--- config.mk ---
export PLATFORM = ihp-sg13g2
export DESIGN_NAME = apb_stream_master_flat
export DESIGN_NICKNAME = d
export VERILOG_FILES = /design/src/rtl/apb_stream_master_pkg.sv /design/src/rtl/apb_stream_master_if.sv /design/src/rtl/apb_stream_master_xfer.sv /design/src/rtl/apb_stream_master.sv /design/src/flat_wrapper.sv
export SDC_FILE = /design/constraint.sdc
export NUM_CORES = 1
export LEC_CHECK = 0
export BUFFER_PORTS_ARGS = -buffer_cell sg13g2_buf_2
export CAP_MARGIN = 20
export CORE_UTILIZATION = 30
export DETAILED_ROUTE_END_ITERATION = 8
export GPL_ROUTABILITY_DRIVEN = 0
export PLACE_DENSITY = 0.6
export SYNTH_ARGS = -nofsm -noshare
export SYNTH_HDL_FRONTEND = slang
export SYNTH_SLANG_ARGS = --single-unit
--- constraint.sdc ---
create_clock -name pclk -period 2.1 [get_ports pclk]
set_input_delay 0.42 -clock pclk [delete_from_list [all_inputs] [get_ports pclk]]
set_output_delay 0.42 -clock pclk [all_outputs]
set_load 0.005 [all_outputs]
--- src/rtl/apb_stream_master_pkg.sv ---
// Shared types and constants for the APB stream master and the transceiver's
// address decode.
package apb_stream_master_pkg;

    typedef enum logic [3:0] {
        IDLE,
        CFG_S,
        CFG_A,
        POLL_S,
        POLL_A,
        DECIDE,
        WR_S,
        WR_A,
        RD_S,
        RD_A
    } apbm_state_t;

    // Bit positions inside the transceiver flags register
    localparam int unsigned FL_TX_FULL     = 7;
    localparam int unsigned FL_TX_EMPTY    = 6;
    localparam int unsigned FL_TX_AL_FULL  = 5;
    localparam int unsigned FL_TX_AL_EMPTY = 4;
    localparam int unsigned FL_RX_FULL     = 3;
    localparam int unsigned FL_RX_EMPTY    = 2;
    localparam int unsigned FL_RX_AL_FULL  = 1;
    localparam int unsigned FL_RX_AL_EMPTY = 0;

    localparam logic [31:0] DEF_CTRL_ADDR = 32'h0000_0000;
    localparam logic [31:0] DEF_TX_ADDR   = 32'h0000_0004;
    localparam logic [31:0] DEF_RX_ADDR   = 32'h0000_0008;
    localparam logic [31:0] DEF_STAT_ADDR = 32'h0000_000C;

    // Both FIFOs empty: the assumed flags before the first poll
    localparam logic [7:0] STAT_RESET = 8'h44;

endpackage

--- src/rtl/apb_stream_master_if.sv ---
// APB initiator bus plus the sample source/sink handshakes of the stream master.
interface apb_stream_master_if;

    logic        penable;
    logic        pwrite;
    logic [31:0] paddr;
    logic [31:0] pwdata;
    logic [31:0] prdata;

    logic [31:0] tx_data;
    logic        tx_valid;
    logic        tx_ready;

    logic [31:0] rx_data;
    logic        rx_valid;
    logic        rx_ready;

    modport master (
        output penable, pwrite, paddr, pwdata, tx_ready, rx_data, rx_valid,
        input  prdata, tx_data, tx_valid, rx_ready
    );

    modport slave (
        input  penable, pwrite, paddr, pwdata, tx_ready, rx_data, rx_valid,
        output prdata, tx_data, tx_valid, rx_ready
    );

endinterface

--- src/rtl/apb_stream_master_xfer.sv ---
// Two-phase zero-wait-state APB transfer engine: a start pulse launches the
// setup phase on the next edge, the access phase follows one cycle later.
module apb_xfer (
    input  logic        pclk,
    input  logic        preset,
    input  logic        i_start,
    input  logic [31:0] i_addr,
    input  logic        i_write,
    input  logic [31:0] i_wdata,
    input  logic [31:0] i_prdata,
    output logic        o_penable,
    output logic        o_pwrite,
    output logic [31:0] o_paddr,
    output logic [31:0] o_pwdata,
    output logic        o_done,
    output logic [31:0] o_rdata
);

    logic        r_setup;
    logic        r_penable;
    logic        r_pwrite;
    logic [31:0] r_paddr;
    logic [31:0] r_pwdata;

    always_ff @(posedge pclk or negedge preset) begin
        if (!preset) begin
            r_setup   <= 1'b0;
            r_penable <= 1'b0;
            r_pwrite  <= 1'b0;
            r_paddr   <= '0;
            r_pwdata  <= '0;
        end else begin
            r_setup   <= i_start;
            r_penable <= r_setup;
            if (i_start) begin
                r_paddr  <= i_addr;
                r_pwrite <= i_write;
                // Reads leave the last write data on the bus
                if (i_write) begin
                    r_pwdata <= i_wdata;
                end
            end
        end
    end

    assign o_penable = r_penable;
    assign o_pwrite  = r_pwrite;
    assign o_paddr   = r_paddr;
    assign o_pwdata  = r_pwdata;
    assign o_done    = r_penable;
    assign o_rdata   = i_prdata;

endmodule

--- src/rtl/apb_stream_master.sv ---
// Sequencing FSM that configures the I2S transceiver, polls its flags and
// streams samples between the valid/ready ports and its FIFO registers.
module apb_stream_master
    import apb_stream_master_pkg::*;
#(
    parameter logic [31:0] CTRL_ADDR = DEF_CTRL_ADDR,
    parameter logic [31:0] TX_ADDR   = DEF_TX_ADDR,
    parameter logic [31:0] RX_ADDR   = DEF_RX_ADDR,
    parameter logic [31:0] STAT_ADDR = DEF_STAT_ADDR
) (
    input  logic                       pclk,
    input  logic                       preset,
    input  logic                       en,
    input  logic [14:0]                cfg_word,
    apb_stream_master_if.master        bus,
    output logic [7:0]                 stat,
    output logic                       busy
);

    apbm_state_t r_state;
    apbm_state_t w_next;

    logic [7:0]  r_stat;
    logic [31:0] r_rx_data;
    logic        r_rx_valid;

    logic        w_start;
    logic        w_write;
    logic [31:0] w_addr;
    logic [31:0] w_wdata;
    logic        w_tx_take;
    logic        w_done;
    logic [31:0] w_rdata;

    always_ff @(posedge pclk or negedge preset) begin
        if (!preset) begin
            r_state <= IDLE;
        end else begin
            r_state <= w_next;
        end
    end

    always_comb begin
        w_next    = r_state;
        w_tx_take = 1'b0;
        w_start   = 1'b0;
        w_write   = 1'b0;
        w_addr    = STAT_ADDR;
        w_wdata   = '0;

        unique case (r_state)
            IDLE:               if (en) w_next = CFG_S;
            CFG_S:              w_next = CFG_A;
            CFG_A, WR_A, RD_A:  w_next = POLL_S;
            POLL_S:             w_next = POLL_A;
            POLL_A:             w_next = DECIDE;
            DECIDE: begin
                if (!en) begin
                    w_next = IDLE;
                end else if (!r_stat[FL_RX_EMPTY] && !r_rx_valid) begin
                    w_next = RD_S;
                end else if (bus.tx_valid && !r_stat[FL_TX_FULL]) begin
                    w_next    = WR_S;
                    w_tx_take = 1'b1;
                end else begin
                    w_next = POLL_S;
                end
            end
            WR_S:               w_next = WR_A;
            RD_S:               w_next = RD_A;
            default:            w_next = IDLE;
        endcase

        // A transfer is launched on the edge that enters its setup state
        unique case (w_next)
            CFG_S: begin
                w_start = 1'b1;
                w_write = 1'b1;
                w_addr  = CTRL_ADDR;
                w_wdata = {17'b0, cfg_word};
            end
            POLL_S: begin
                w_start = 1'b1;
                w_addr  = STAT_ADDR;
            end
            WR_S: begin
                w_start = 1'b1;
                w_write = 1'b1;
                w_addr  = TX_ADDR;
                w_wdata = bus.tx_data;
            end
            RD_S: begin
                w_start = 1'b1;
                w_addr  = RX_ADDR;
            end
            default: ;
        endcase
    end

    always_ff @(posedge pclk or negedge preset) begin
        if (!preset) begin
            r_stat     <= STAT_RESET;
            r_rx_data  <= '0;
            r_rx_valid <= 1'b0;
        end else begin
            if (r_state == POLL_A && w_done) begin
                r_stat <= w_rdata[7:0];
            end
            if (r_state == RD_A && w_done) begin
                r_rx_data  <= w_rdata;
                r_rx_valid <= 1'b1;
            end else if (r_rx_valid && bus.rx_ready) begin
                r_rx_valid <= 1'b0;
            end
        end
    end

    apb_xfer u_xfer (
        .pclk      (pclk),
        .preset    (preset),
        .i_start   (w_start),
        .i_addr    (w_addr),
        .i_write   (w_write),
        .i_wdata   (w_wdata),
        .i_prdata  (bus.prdata),
        .o_penable (bus.penable),
        .o_pwrite  (bus.pwrite),
        .o_paddr   (bus.paddr),
        .o_pwdata  (bus.pwdata),
        .o_done    (w_done),
        .o_rdata   (w_rdata)
    );

    assign bus.tx_ready = w_tx_take;
    assign bus.rx_data  = r_rx_data;
    assign bus.rx_valid = r_rx_valid;
    assign stat         = r_stat;
    assign busy         = (r_state != IDLE);

endmodule

--- src/flat_wrapper.sv ---
// flat-port wrapper written by rule: the top's interface ports become plain ports
module apb_stream_master_flat import apb_stream_master_pkg::*;
#(
    parameter logic [31:0] CTRL_ADDR = DEF_CTRL_ADDR,
    parameter logic [31:0] TX_ADDR   = DEF_TX_ADDR,
    parameter logic [31:0] RX_ADDR   = DEF_RX_ADDR,
    parameter logic [31:0] STAT_ADDR = DEF_STAT_ADDR
)
  (pclk, preset, en, cfg_word, stat, busy, bus_penable, bus_pwrite, bus_paddr, bus_pwdata, bus_tx_ready, bus_rx_data, bus_rx_valid, bus_prdata, bus_tx_data, bus_tx_valid, bus_rx_ready);
  apb_stream_master_if bus_i ();
  input  logic pclk;
  input  logic preset;
  input  logic en;
  input  logic [14:0] cfg_word;
  output logic [7:0] stat;
  output logic busy;
  output wire logic [$bits(bus_i.penable)-1:0] bus_penable;
  output wire logic [$bits(bus_i.pwrite)-1:0] bus_pwrite;
  output wire logic [$bits(bus_i.paddr)-1:0] bus_paddr;
  output wire logic [$bits(bus_i.pwdata)-1:0] bus_pwdata;
  output wire logic [$bits(bus_i.tx_ready)-1:0] bus_tx_ready;
  output wire logic [$bits(bus_i.rx_data)-1:0] bus_rx_data;
  output wire logic [$bits(bus_i.rx_valid)-1:0] bus_rx_valid;
  input wire logic [$bits(bus_i.prdata)-1:0] bus_prdata;
  input wire logic [$bits(bus_i.tx_data)-1:0] bus_tx_data;
  input wire logic [$bits(bus_i.tx_valid)-1:0] bus_tx_valid;
  input wire logic [$bits(bus_i.rx_ready)-1:0] bus_rx_ready;
  assign bus_penable = bus_i.penable;
  assign bus_pwrite = bus_i.pwrite;
  assign bus_paddr = bus_i.paddr;
  assign bus_pwdata = bus_i.pwdata;
  assign bus_tx_ready = bus_i.tx_ready;
  assign bus_rx_data = bus_i.rx_data;
  assign bus_rx_valid = bus_i.rx_valid;
  assign bus_i.prdata = bus_prdata;
  assign bus_i.tx_data = bus_tx_data;
  assign bus_i.tx_valid = bus_tx_valid;
  assign bus_i.rx_ready = bus_rx_ready;
  apb_stream_master #(.CTRL_ADDR(CTRL_ADDR), .TX_ADDR(TX_ADDR), .RX_ADDR(RX_ADDR), .STAT_ADDR(STAT_ADDR)) u_core (.pclk(pclk), .preset(preset), .en(en), .cfg_word(cfg_word), .bus(bus_i), .stat(stat), .busy(busy));
endmodule
==> impl_metrics.prom, run 1 <==
# TYPE chip_impl_metric gauge
chip_impl_metric{name="layout-drive-gt1-share",unit="%"} 35.0
chip_impl_info{name="crit_path_start",value="u_core.r_state[1]"} 1
chip_impl_info{name="timing.critical_path.slowest_stage_cell",value="or4_1"} 1
chip_impl_metric{name="netlist.area_leader.share",unit="%"} 61.9
chip_impl_info{name="path_cells",value="nand2b_1 > or4_1 > inv_4 > buf_2"} 1
chip_impl_info{name="worstSetupPathType",value="register to output port"} 1
chip_impl_info{name="most_common_flop_cell_mapped_by_yosys",value="dfrbpq_1"} 1
chip_impl_metric{name="dpl.cell_count",unit=""} 504
chip_impl_metric{name="ir_worst_vdd",unit="uV"} 11300
chip_impl_metric{name="top_level_ports",unit=""} 193
chip_impl_metric{name="n_antenna_cell",unit=""} 0
chip_impl_metric{name="drt_iter0_markers",unit=""} 80
chip_impl_metric{name="intPower",unit="mW"} 4.75
chip_impl_metric{name="p_sw_share",unit="%"} 20.9
chip_impl_metric{name="share_seq_of_total_power",unit="%"} 52.1
chip_impl_metric{name="final_min_period_over_clock_period",unit="%"} 73.9
chip_impl_info{name="cp-end-kind",value="output port"} 1
chip_impl_metric{name="initial_core_util",unit="%"} 30.9
chip_impl_info{name="rsz_0062_raised_after_global_routing",value="false"} 1
chip_impl_info{name="r2r-start",value="u_core.stat[2]"} 1
chip_impl_metric{name="register_to_register_setup_slack",unit="ps"} 620
chip_impl_metric{name="post_synth_num_cell_types",unit=""} 29
chip_impl_metric{name="synth_area_per_cell",unit="sq um"} 20.0
chip_impl_info{name="worstHoldPathType",value="register to register"} 1
chip_impl_metric{name="number_of_rows_created_at_floorplan",unit=""} 38
chip_impl_metric{name="cts.path.max_buffers",unit=""} 2
chip_impl_metric{name="worstPathArrival",unit="ps"} 1130
chip_impl_metric{name="antenna_found_initial",unit=""} 0
chip_impl_metric{name="wire_length_of_the_first_global_routing_pass",unit="um"} 22500
chip_impl_metric{name="power.share.clock",unit="%"} 27.9
chip_impl_metric{name="r2r.worst_path.cells",unit=""} 7
chip_impl_metric{name="grt_overflow",unit=""} 0
chip_impl_metric{name="cts_sinks",unit=""} 82
chip_impl_metric{name="power.net_switching",unit="mW"} 1.25
chip_impl_metric{name="timing_max_transition_violations_final",unit=""} 0
chip_impl_metric{name="core_region_area",unit="sq um"} 21000
chip_impl_metric{name="dr_total_vias",unit=""} 2788
chip_impl_metric{name="cts_inserted_buffers",unit=""} 17
chip_impl_info{name="rr_endpoint",value="u_core.u_xfer.o_pwdata[28]"} 1
chip_impl_metric{name="chipHeight",unit="um"} 182
chip_impl_metric{name="synth_area",unit="sq um"} 6490
chip_impl_metric{name="die_footprint",unit="sq um"} 33200
chip_impl_metric{name="layout_min_cycle_time",unit="ps"} 1550
chip_impl_metric{name="finalNonFillerCells",unit=""} 535
chip_impl_info{name="clock-root-buffer",value="buf_8"} 1
chip_impl_metric{name="area_of_all_sequential_standard_cells",unit="sq um"} 4020
chip_impl_metric{name="first_global_vias",unit=""} 3187
chip_impl_info{name="worstSetupEndpoint",value="bus_tx_ready"} 1
chip_impl_metric{name="power_frac_comb",unit="%"} 20.0
chip_impl_metric{name="synth.ff_latch_count",unit=""} 82
chip_impl_metric{name="drv_fanout",unit=""} 1
chip_impl_metric{name="route.detailed.drc",unit=""} 0
chip_impl_metric{name="maxCapViolations",unit=""} 0
chip_impl_metric{name="floorplan.die.width",unit="um"} 182
chip_impl_metric{name="synthesis.yosys.warnings",unit=""} 1
chip_impl_metric{name="grt_max_degree",unit=""} 17
chip_impl_info{name="synth.largest_area_cell",value="dfrbpq_1"} 1
chip_impl_metric{name="drt_first_pass_iters",unit=""} 4
chip_impl_metric{name="slowest_delay",unit="ps"} 340
chip_impl_info{name="cts_tree",value="built"} 1
chip_impl_metric{name="design.final.nets",unit=""} 607
chip_impl_metric{name="area_of_the_multi_input_gates",unit="sq um"} 1810
chip_impl_metric{name="clk_pin_slew_worst_paths",unit="ps"} 30
chip_impl_metric{name="fmax",unit="MHz"} 644
chip_impl_metric{name="post_synth_inst_count",unit=""} 325
chip_impl_metric{name="finalHoldViolations",unit=""} 0
chip_impl_metric{name="area_growth_syn_to_layout",unit="%"} 36.0
chip_impl_metric{name="antenna_violating_nets_post_route",unit=""} 0
chip_impl_metric{name="detail_route.vias_per_cell",unit=""} 5.21
chip_impl_metric{name="cts_repair_resize_count",unit=""} 0
chip_impl_metric{name="route.detailed.wl_per_inst",unit="um"} 28.1
chip_impl_metric{name="cts_max_level",unit=""} 4
chip_impl_metric{name="totalPowerFinal",unit="mW"} 6.01
chip_impl_metric{name="wirelength",unit="um"} 15000
chip_impl_metric{name="power.density",unit="nW/um^2"} 681
chip_impl_metric{name="final_core_util",unit="%"} 42.0
chip_impl_metric{name="path_max_fanout",unit=""} 5
chip_impl_metric{name="floorplan.tapcells",unit=""} 0
chip_impl_metric{name="synth_sequential_area_ratio",unit="%"} 61.9
chip_impl_metric{name="buffer_ports.inserted",unit=""} 162
chip_impl_metric{name="fin_tns_setup",unit="ps"} 0
chip_impl_metric{name="maxSlewHeadroom",unit="%"} 89.5
chip_impl_info{name="critical_path.startpoint_type",value="register"} 1
chip_impl_metric{name="final.fill_count",unit=""} 1274
chip_impl_metric{name="worst_slew_pin_slew",unit="ps"} 263
chip_impl_metric{name="insertion_delay",unit="ps"} 290
chip_impl_info{name="outcome",value="finished with violations"} 1
chip_impl_info{name="violations",value="max-fanout violations"} 1
chip_impl_metric{name="p_leak",unit="nW"} 823
chip_impl_metric{name="crit_required",unit="ps"} 1680
chip_impl_metric{name="holdBufCountCts",unit=""} 0
chip_impl_metric{name="total_track_usage",unit="%"} 6.07
chip_impl_metric{name="finalSetupViolCount",unit=""} 0
chip_impl_metric{name="cts_setup_buffers",unit=""} 0
chip_impl_info{name="synth_top_cells_by_area",value="dfrbpq_1 62%, mux2_1 11%, o21ai_1 5.5%, buf_1 3.5%, inv_1 3.3%"} 1
chip_impl_metric{name="detailed_place_hpwl",unit="um"} 12300
chip_impl_metric{name="fin_worst_skew",unit="ps"} 3.09
sequential cells by signal, indices dropped and copies added, names as in the netlist:
register and cells:
u_core.u_xfer.o_pwrite 1, u_core.u_xfer.o_done 1, u_core.stat 8, u_core.bus.rx_valid 1, u_core.u_xfer.r_setup 1, u_core.r_state 4
u_core.bus.rx_data 32, u_core.u_xfer.o_pwdata 32, u_core.u_xfer.o_paddr 2
synthesized netlist by cell type (2+ instances only):
master,instances
a21oi_1,5
a22oi_1,16
buf_1,31
buf_2,10
buf_4,3
buf_8,3
dfrbpq_1,82
inv_1,39
mux2_1,38
nand2_1,7
nand2_2,3
nand2b_1,3
nand3_1,18
nand3b_1,2
nor2_1,6
nor2b_1,8
o21ai_1,39
power by group through the flow:
| stage | Clock (mW) | Combinational [mW] | Sequential, mW |
|---|---|---|---|
| finish | 1.68 | 1.20 | 3.13 |
| floorplan | 0 | 0.609 | 3.12 |
| global placement | 0 | 1.21 | 3.14 |
| CTS | 1.70 | 1.23 | 3.14 |
| global route | 1.77 | 1.34 | 3.18 |
| detailed placement | 0 | 1.23 | 3.15 |
metrics by stage:
| step | area, sq um | hold slack (ps) | worst slack, ps |
|---|---|---|---|
| 2_1_floorplan | 6700 | 184 | 737 |
| 5_1_grt | 8830 | 203 | 444 |
| 3_5_place_dp | 8000 | 187 | 443 |
| 6_report | 8830 | 194 | 547 |
| 3_3_place_gp | 8000 | 185 | 488 |
| 4_1_cts | 8830 | 195 | 518 |
layout make-up:
cell class | count | area share [%]
multi-input cells | 155 | 20.5
clock buffers | 17 | 8.49
flip-flops and latches | 82 | 45.5
clock inverters | 14 | 0.863
inverters | 40 | 2.53
tie cells | 30 | 2.47
repair buffers | 197 | 19.6
logic make-up after synthesis:
logic type             count (synthesis)  share of synthesized area, %
AO/OA/AOI/OAI                         62                          9.25
flip-flops                            82                          61.9
buffers and inverters                 87                          10.1
other                                  1                         0.112
multiplexers                          38                          10.6
XOR/XNOR                               1                         0.224
AND/OR/NAND/NOR                       54                          7.83
cells in the final DEF, fill, tap and decap left out, drive strengths merged:
cell    instances
buf           214
dfrbpq         82
inv            54
o21ai          39
mux2           38
tielo          30
nand3          18
a22oi          16
nand2          10
nor2b           8
nor2            6
a21oi           5
nand2b          3
nand3b          2
nor3            2
or4             1
or2             1
nor4            1
a221oi          1
and3            1
xnor2           1
and2            1
a21o            1
per-layer routing:
layer	track usage [%]	wire length, um	part of all wire [%]	up-vias
Metal4	0	25	0.17	0
Metal2	14.1	7710	51	1281
Metal3	10.5	7290	48	10
Metal1	-	-	-	1497
Metal5	0	0	0	-
critical path: cells and delay by family (launching register included):
family	cells	cell delay, ps
and+or+nand+nor	2	500
DFF	1	210
buffers and inverters	2	120
worst min-delay path by stage:
stage | startpoint | endpoint | depth (start not counted)
floorplan | u_core.u_xfer.r_setup | u_core.u_xfer.o_done | 0
global placement | u_core.u_xfer.r_setup | u_core.u_xfer.o_done | 0
detailed placement | u_core.u_xfer.r_setup | u_core.u_xfer.o_done | 0
CTS | u_core.u_xfer.r_setup | u_core.u_xfer.o_done | 0
global route | u_core.u_xfer.r_setup | u_core.u_xfer.o_done | 0
finish | u_core.u_xfer.r_setup | u_core.u_xfer.o_done | 0
No activity file was read; power rests on OpenSTA's default activity.
==> run 2, diff against run 1 <==
--- a/config.mk
+++ b/config.mk
@@ -5,12 +5,13 @@
 export SDC_FILE = /design/constraint.sdc
 export NUM_CORES = 1
 export LEC_CHECK = 0
+export ABC_AREA = 1
 export BUFFER_PORTS_ARGS = -buffer_cell sg13g2_buf_2
 export CAP_MARGIN = 20
 export CORE_UTILIZATION = 30
 export DETAILED_ROUTE_END_ITERATION = 8
 export GPL_ROUTABILITY_DRIVEN = 0
-export PLACE_DENSITY = 0.6
+export PLACE_DENSITY = 0.62
 export SYNTH_ARGS = -nofsm -noshare
 export SYNTH_HDL_FRONTEND = slang
 export SYNTH_SLANG_ARGS = --single-unit
==> constraint.sdc (replaced) <==
create_clock -name pclk -period 1.3 [get_ports pclk]
set_input_delay 0.26 -clock pclk [delete_from_list [all_inputs] [get_ports pclk]]
set_output_delay 0.26 -clock pclk [all_outputs]
set_load 0.005 [all_outputs]
==> impl_metrics.prom, run 2 <==
# TYPE chip_impl_metric gauge
chip_impl_metric{name="synth_sequential_area_ratio",unit="%"} 63.4
chip_impl_info{name="r2r-start",value="u_core.r_state[2]"} 1
chip_impl_metric{name="fin_hold_ws",unit="ps"} 125
chip_impl_metric{name="cts_inserted_buffers",unit=""} 17
chip_impl_info{name="crit_path_start",value="u_core.r_state[2]"} 1
chip_impl_metric{name="clk_pin_slew_worst_paths",unit="ps"} 30
chip_impl_metric{name="cts_sinks",unit=""} 82
chip_impl_metric{name="design.final.nets",unit=""} 640
chip_impl_metric{name="maxCapViolations",unit=""} 0
chip_impl_metric{name="floorplan.tapcells",unit=""} 0
chip_impl_metric{name="drv_fanout",unit=""} 1
chip_impl_metric{name="grt_overflow",unit=""} 0
chip_impl_metric{name="power.density",unit="nW/um^2"} 1040
chip_impl_metric{name="top_level_ports",unit=""} 193
chip_impl_metric{name="fin_worst_skew",unit="ps"} 9.94
chip_impl_info{name="synthTopCellsByCount",value="82 x dfrbpq_1, 47 x inv_1, 47 x o21ai_1"} 1
chip_impl_metric{name="number_of_rows_created_at_floorplan",unit=""} 38
chip_impl_metric{name="finalSetupViolCount",unit=""} 0
chip_impl_metric{name="holdBufCountCts",unit=""} 0
chip_impl_info{name="worstSetupPathType",value="register to output port"} 1
chip_impl_metric{name="antenna_violating_nets_post_route",unit=""} 0
chip_impl_info{name="cts_tree",value="built"} 1
chip_impl_metric{name="layout_min_cycle_time",unit="ps"} 1240
chip_impl_metric{name="core_region_area",unit="sq um"} 20800
chip_impl_metric{name="first_global_vias",unit=""} 3247
chip_impl_metric{name="wire_length_of_the_first_global_routing_pass",unit="um"} 23000
chip_impl_metric{name="die_footprint",unit="sq um"} 32500
chip_impl_metric{name="synth.ff_latch_count",unit=""} 82
chip_impl_metric{name="cts_max_level",unit=""} 4
chip_impl_metric{name="antenna_found_initial",unit=""} 0
chip_impl_metric{name="initial_core_util",unit="%"} 30.4
chip_impl_metric{name="share_seq_of_total_power",unit="%"} 51.6
chip_impl_info{name="hold_path.startpoint",value="bus_rx_ready"} 1
chip_impl_metric{name="synth_area",unit="sq um"} 6330
chip_impl_metric{name="synthesis.yosys.warnings",unit=""} 1
chip_impl_info{name="path_delay_family",value="simple AND/OR/NAND/NOR gates"} 1
chip_impl_metric{name="ir_worst_vdd",unit="uV"} 7570
chip_impl_metric{name="netlist.area_leader.share",unit="%"} 63.4
chip_impl_metric{name="wirelength",unit="um"} 15200
chip_impl_info{name="synth.largest_area_cell",value="dfrbpq_1"} 1
chip_impl_metric{name="p_leak",unit="nW"} 800
chip_impl_metric{name="maxSlewHeadroom",unit="%"} 90.5
chip_impl_info{name="worstHoldPathType",value="primary input to register"} 1
chip_impl_metric{name="total_track_usage",unit="%"} 6.30
chip_impl_info{name="cp-end-kind",value="output port"} 1
chip_impl_metric{name="drt_first_pass_iters",unit=""} 4
chip_impl_info{name="clock-root-buffer",value="buf_8"} 1
chip_impl_metric{name="p_sw_share",unit="%"} 21.0
chip_impl_metric{name="final.fill_count",unit=""} 1286
chip_impl_info{name="highest_metal_layer_with_signal_wires",value="Metal4"} 1
chip_impl_info{name="layout.cells.most_common",value="buf_2"} 1
chip_impl_metric{name="route.detailed.drc",unit=""} 0
chip_impl_metric{name="detailed_place_hpwl",unit="um"} 12300
chip_impl_metric{name="totalPowerFinal",unit="mW"} 9.30
chip_impl_info{name="timing.critical_path.slowest_stage_cell",value="dfrbpq_2"} 1
chip_impl_metric{name="metal4RoutedLength",unit="um"} 78
chip_impl_info{name="critical_path.startpoint_type",value="register"} 1
chip_impl_info{name="outcome",value="finished with violations"} 1
chip_impl_metric{name="fin_ws",unit="ps"} 64.4
chip_impl_metric{name="layout-drive-gt1-share",unit="%"} 37.0
chip_impl_metric{name="intPower",unit="mW"} 7.35
chip_impl_metric{name="drt_iter0_markers",unit=""} 106
chip_impl_metric{name="slowest_delay",unit="ps"} 200
chip_impl_metric{name="finalNonFillerCells",unit=""} 568
chip_impl_metric{name="grt_max_degree",unit=""} 17
chip_impl_metric{name="timing.critical_path.buf_inv",unit=""} 3
chip_impl_metric{name="synth_area_per_cell",unit="sq um"} 18.7
chip_impl_info{name="synth_top_cells_by_area",value="dfrbpq_1 63%, mux2_1 7.5%, o21ai_1 6.7%, nand2_1 4.7%, inv_1 4.0%"} 1
chip_impl_metric{name="metal3_wirelength",unit="um"} 7030
chip_impl_info{name="most_common_flop_cell_mapped_by_yosys",value="dfrbpq_1"} 1
chip_impl_metric{name="path_max_fanout",unit=""} 3
chip_impl_metric{name="buffer_ports.inserted",unit=""} 162
chip_impl_metric{name="drt-metal2-wl",unit="um"} 8090
chip_impl_metric{name="crit_required",unit="ps"} 1040
chip_impl_metric{name="floorplan.die.width",unit="um"} 180
chip_impl_metric{name="fmax",unit="MHz"} 809
chip_impl_metric{name="power_frac_comb",unit="%"} 19.4
chip_impl_metric{name="chipHeight",unit="um"} 180
chip_impl_metric{name="timing_max_transition_violations_final",unit=""} 0
chip_impl_metric{name="worst_slew_pin_slew",unit="ps"} 239
chip_impl_metric{name="dr_total_vias",unit=""} 2869
chip_impl_metric{name="area_growth_syn_to_layout",unit="%"} 41.9
chip_impl_metric{name="detailedPlace.worstSlack",unit="ps"} 78.4
chip_impl_info{name="layout_common_cells",value="173 x buf_2, 79 x dfrbpq_1, 59 x inv_1"} 1
chip_impl_metric{name="register_to_register_setup_slack",unit="ps"} 90
chip_impl_info{name="yosys.cell_count.top_type",value="dfrbpq_1"} 1
chip_impl_metric{name="power.net_switching",unit="mW"} 1.95
chip_impl_metric{name="dpl.cell_count",unit=""} 528
chip_impl_metric{name="finalHoldViolations",unit=""} 0
chip_impl_metric{name="worstPathArrival",unit="ps"} 980
chip_impl_metric{name="detail_route.vias_per_cell",unit=""} 5.05
chip_impl_info{name="violations",value="max-fanout violations"} 1
chip_impl_metric{name="insertion_delay",unit="ps"} 290
chip_impl_metric{name="n_antenna_cell",unit=""} 0
chip_impl_metric{name="post_synth_num_cell_types",unit=""} 21
chip_impl_metric{name="final_min_period_over_clock_period",unit="%"} 95.0
chip_impl_metric{name="cts.path.max_buffers",unit=""} 2
chip_impl_info{name="path_cells",value="inv_4 > nor2_2 > nor2b_2 > nand3_1 > inv_2 > buf_8"} 1
chip_impl_metric{name="route.detailed.wl_per_inst",unit="um"} 26.8
chip_impl_metric{name="power.share.clock",unit="%"} 29.0
chip_impl_metric{name="post_synth_inst_count",unit=""} 338
chip_impl_metric{name="fin_tns_setup",unit="ps"} 0
chip_impl_info{name="rsz_0062_raised_after_global_routing",value="true"} 1
## run 2: cell types whose count changed after synthesis, sizes merged, moves of 4 or more
| cell | before | now |
|---|---|---|
| mux2 | 38 | 26 |
| inv | 40 | 49 |
| nand3 | 18 | 13 |
| nor2 | 6 | 10 |
| nand2 | 10 | 42 |
| a21oi | 5 | 0 |
| o21ai | 39 | 47 |
| nor2b | 8 | 4 |
| buf | 47 | 43 |
## run 2: power groups by stage
stage	clock network, mW	logic, mW	registers [mW]
finish	2.70	1.80	4.80
global route	2.87	2.02	4.88
CTS	2.75	1.79	4.81
detailed placement	0	1.78	4.83
global placement	0	1.75	4.81
floorplan	0	0.780	4.79
## run 2: metal layers
layer | up-vias | track usage (%)
Metal1 | 1557 | -
Metal2 | 1298 | 15.1
Metal3 | 14 | 10.6
Metal4 | 0 | 0
Metal5 | - | 0
## run 2: what timing repair did
action	4_1_cts	5_1_grt
setup endpoints to repair	1	22
pin swaps	1	2
resized for setup	1	10
setup buffers	5	5
## run 2: layout make-up
| cell class | instances | area (sq um) | share of cell area [%] |
|---|---|---|---|
| tie | 30 | 218 | 2.42 |
| clock buffer | 17 | 749 | 8.34 |
| clock inverter | 14 | 76.2 | 0.848 |
| timing repair buffer | 213 | 1970 | 21.9 |
| inverter | 49 | 278 | 3.09 |
| sequential | 82 | 4020 | 44.8 |
| multi-input combinational | 163 | 1670 | 18.6 |
## run 2: worst paths after layout
check                                             end  cells past startpoint
setup / recovery                         bus_tx_ready                      6
hold / removal                    u_core.bus.rx_valid                      2
setup reg to reg           u_core.u_xfer.o_pwdata[29]                      8
hold reg to reg                  u_core.u_xfer.o_done                      0
max in group asynchronous       u_core.bus.rx_data[9]                      3
min in group asynchronous  u_core.u_xfer.o_pwdata[10]                      2
## run 2: stage by stage
stage               util [%]  cell area (sq um)
floorplan                  -               6540
global placement        38.7               8050
detailed placement      38.7               8050
CTS                     42.8               8910
global route            43.1               8980
finish                  43.1               8980
## run 2: cells by family (layout without fill, tap and decap cells)
| family | Yosys count | in the layout | share of synthesized area (%) |
|---|---|---|---|
| AOI/OAI and AO/OA | 63 | 63 | 9.48 |
| buffers and inverters | 92 | 293 | 10.1 |
| DFF | 82 | 82 | 63.4 |
| muxes | 26 | 26 | 7.45 |
| other | 1 | 30 | 0.115 |
| and+or+nand+nor | 74 | 74 | 9.37 |
==> run 3, diff against run 2 <==
--- a/config.mk
+++ b/config.mk
@@ -11,7 +11,7 @@
 export CORE_UTILIZATION = 30
 export DETAILED_ROUTE_END_ITERATION = 8
 export GPL_ROUTABILITY_DRIVEN = 0
-export PLACE_DENSITY = 0.62
+export PLACE_DENSITY = 0.66
 export SYNTH_ARGS = -nofsm -noshare
 export SYNTH_HDL_FRONTEND = slang
 export SYNTH_SLANG_ARGS = --single-unit
==> impl_metrics.prom, run 3 (synthesis results as in run 2) <==
# TYPE chip_impl_metric gauge
chip_impl_info{name="violations",value="max-fanout violations"} 1
chip_impl_metric{name="finalNonFillerCells",unit=""} 567
chip_impl_metric{name="path_max_fanout",unit=""} 5
chip_impl_metric{name="maxSlewHeadroom",unit="%"} 90.4
chip_impl_metric{name="maxCapViolations",unit=""} 0
chip_impl_metric{name="power.density",unit="nW/um^2"} 1030
chip_impl_metric{name="route.detailed.drc",unit=""} 0
chip_impl_metric{name="route.detailed.wl_per_inst",unit="um"} 26.6
chip_impl_metric{name="cts_inserted_buffers",unit=""} 17
chip_impl_metric{name="final_core_util",unit="%"} 43.2
chip_impl_metric{name="layout-drive-gt1-share",unit="%"} 36.9
chip_impl_metric{name="number_of_rows_created_at_floorplan",unit=""} 38
chip_impl_metric{name="die_footprint",unit="sq um"} 32500
chip_impl_metric{name="slowest_delay",unit="ps"} 200
chip_impl_info{name="rsz_0062_raised_after_global_routing",value="true"} 1
chip_impl_info{name="layout_common_cells",value="173 x buf_2, 79 x dfrbpq_1, 61 x inv_1"} 1
chip_impl_metric{name="cts_max_level",unit=""} 4
chip_impl_info{name="worstHoldPathType",value="primary input to register"} 1
chip_impl_metric{name="crit_required",unit="ps"} 1040
chip_impl_metric{name="wirelength",unit="um"} 15100
chip_impl_metric{name="fin_hold_ws",unit="ps"} 114
chip_impl_metric{name="first_global_vias",unit=""} 3146
chip_impl_metric{name="antenna_violating_nets_post_route",unit=""} 0
chip_impl_metric{name="floorplan.die.width",unit="um"} 180
chip_impl_metric{name="drv_fanout",unit=""} 1
chip_impl_metric{name="core_region_area",unit="sq um"} 20800
chip_impl_info{name="clock-root-buffer",value="buf_8"} 1
chip_impl_metric{name="drt-metal2-wl",unit="um"} 7980
chip_impl_info{name="layout.cells.most_common",value="buf_2"} 1
chip_impl_metric{name="fin_tns_setup",unit="ps"} 0
chip_impl_metric{name="ir_worst_vdd",unit="uV"} 11600
chip_impl_metric{name="fmax",unit="MHz"} 777
chip_impl_metric{name="area_growth_syn_to_layout",unit="%"} 42.1
chip_impl_metric{name="timing_max_transition_violations_final",unit=""} 0
chip_impl_info{name="worstSetupPathType",value="register to output port"} 1
chip_impl_metric{name="n_antenna_cell",unit=""} 0
chip_impl_metric{name="metal3_wirelength",unit="um"} 7010
chip_impl_info{name="outcome",value="finished with violations"} 1
chip_impl_info{name="path_cells",value="inv_1 > nand3_1 > nor2b_2 > nand3_1 > inv_2 > buf_8 > buf_8"} 1
chip_impl_metric{name="grt_max_degree",unit=""} 17
chip_impl_metric{name="final_min_period_over_clock_period",unit="%"} 98.9
chip_impl_metric{name="drt_iter0_markers",unit=""} 102
chip_impl_metric{name="p_leak",unit="nW"} 802
chip_impl_metric{name="total_track_usage",unit="%"} 6.27
chip_impl_metric{name="cts_sinks",unit=""} 82
chip_impl_metric{name="dpl.cell_count",unit=""} 529
chip_impl_metric{name="cts.path.max_buffers",unit=""} 2
chip_impl_metric{name="antenna_found_initial",unit=""} 0
chip_impl_metric{name="finalHoldViolations",unit=""} 0
chip_impl_metric{name="initial_core_util",unit="%"} 30.4
chip_impl_metric{name="detailedPlace.worstSlack",unit="ps"} 36.6
chip_impl_metric{name="design.final.nets",unit=""} 639
chip_impl_metric{name="detailed_place_hpwl",unit="um"} 12200
chip_impl_metric{name="dr_total_vias",unit=""} 2838
chip_impl_metric{name="floorplan.tapcells",unit=""} 0
chip_impl_metric{name="worstPathArrival",unit="ps"} 1030
chip_impl_metric{name="totalPowerFinal",unit="mW"} 9.27
chip_impl_info{name="timing.critical_path.slowest_stage_cell",value="dfrbpq_2"} 1
chip_impl_metric{name="drt_first_pass_iters",unit=""} 4
chip_impl_metric{name="post_dp_cell_area",unit="sq um"} 8060
chip_impl_metric{name="grt_overflow",unit=""} 0
chip_impl_metric{name="layout_min_cycle_time",unit="ps"} 1290
chip_impl_metric{name="worst_slew_pin_slew",unit="ps"} 241
chip_impl_info{name="cp-end-kind",value="output port"} 1
chip_impl_metric{name="wire_length_of_the_first_global_routing_pass",unit="um"} 22600
chip_impl_metric{name="fin_worst_skew",unit="ps"} 12.8
chip_impl_metric{name="chipHeight",unit="um"} 180
chip_impl_metric{name="metal4RoutedLength",unit="um"} 115
chip_impl_metric{name="finalSetupViolCount",unit=""} 0
chip_impl_metric{name="clk_pin_slew_worst_paths",unit="ps"} 30
chip_impl_metric{name="buffer_ports.inserted",unit=""} 162
chip_impl_info{name="critical_path.startpoint_type",value="register"} 1
chip_impl_metric{name="postLayoutCellArea",unit="sq um"} 9000
chip_impl_metric{name="fin_ws",unit="ps"} 13.7
chip_impl_metric{name="detail_route.vias_per_cell",unit=""} 5.01
chip_impl_metric{name="insertion_delay",unit="ps"} 300
chip_impl_info{name="cts_tree",value="built"} 1
chip_impl_metric{name="top_level_ports",unit=""} 193
run 3: cell count changes in the layout (fill, tap and decap cells not counted):
cell / delta
buf_8: +2
buf_1: -3
inv_2: -1
inv_1: +2
nor2b_1: +1
inv_4: -1
nor2b_2: -1
run 3: path summary, 6_finish.rpt:
kind | start | endpoint | slack (ps) | cells past startpoint
worst max-delay path | u_core.r_state[1] | bus_tx_ready | 10 | 7
worst min-delay path | bus_rx_ready | u_core.bus.rx_valid | 110 | 2
worst max register to register | u_core.r_state[1] | u_core.u_xfer.o_pwdata[2] | 100 | 10
worst min register to register | u_core.u_xfer.r_setup | u_core.u_xfer.o_done | 200 | 0
max in group asynchronous | preset | u_core.u_xfer.o_pwdata[8] | 670 | 3
min in group asynchronous | preset | u_core.u_xfer.o_pwdata[22] | 220 | 1
run 3: critical path, delay by kind of cell (launching register included):
| family | cells | cell delay, ps |
|---|---|---|
| flops | 1 | 200 |
| buf+inv | 4 | 250 |
| simple gates | 3 | 280 |
run 3: area by class of cell:
| cell class | instances | area [sq um] |
|---|---|---|
| clock buffers | 17 | 749 |
| clock inverters | 14 | 76.2 |
| fillers | 1275 | 11800 |
| inverters | 49 | 270 |
| multi-input cells | 163 | 1670 |
| flip-flops and latches | 82 | 4020 |
| tie cells | 30 | 218 |
| repair buffers | 212 | 2000 |
run 3: timing repair:
item,in CTS,in global routing
endpoints found under the hold margin,0,0
setup buffers,7,1
endpoints found under the setup margin,1,30
gates resized for setup,3,8
pin swaps,1,2
hold buffers,0,0
run 3: power by group:
part | internal [mW] | switching (mW) | total (mW)
combinational | 0.930 | 0.820 | 1.75
clock | 1.87 | 0.847 | 2.72
sequential | 4.53 | 0.272 | 4.80
run 3: metal layers:
layer	global-route usage (%)	part of all wire, %	vias up
Metal1	-	-	1558
Metal2	15.2	53	1254
Metal3	10.4	46	26
Metal4	0	0.76	0
Metal5	0	0	-
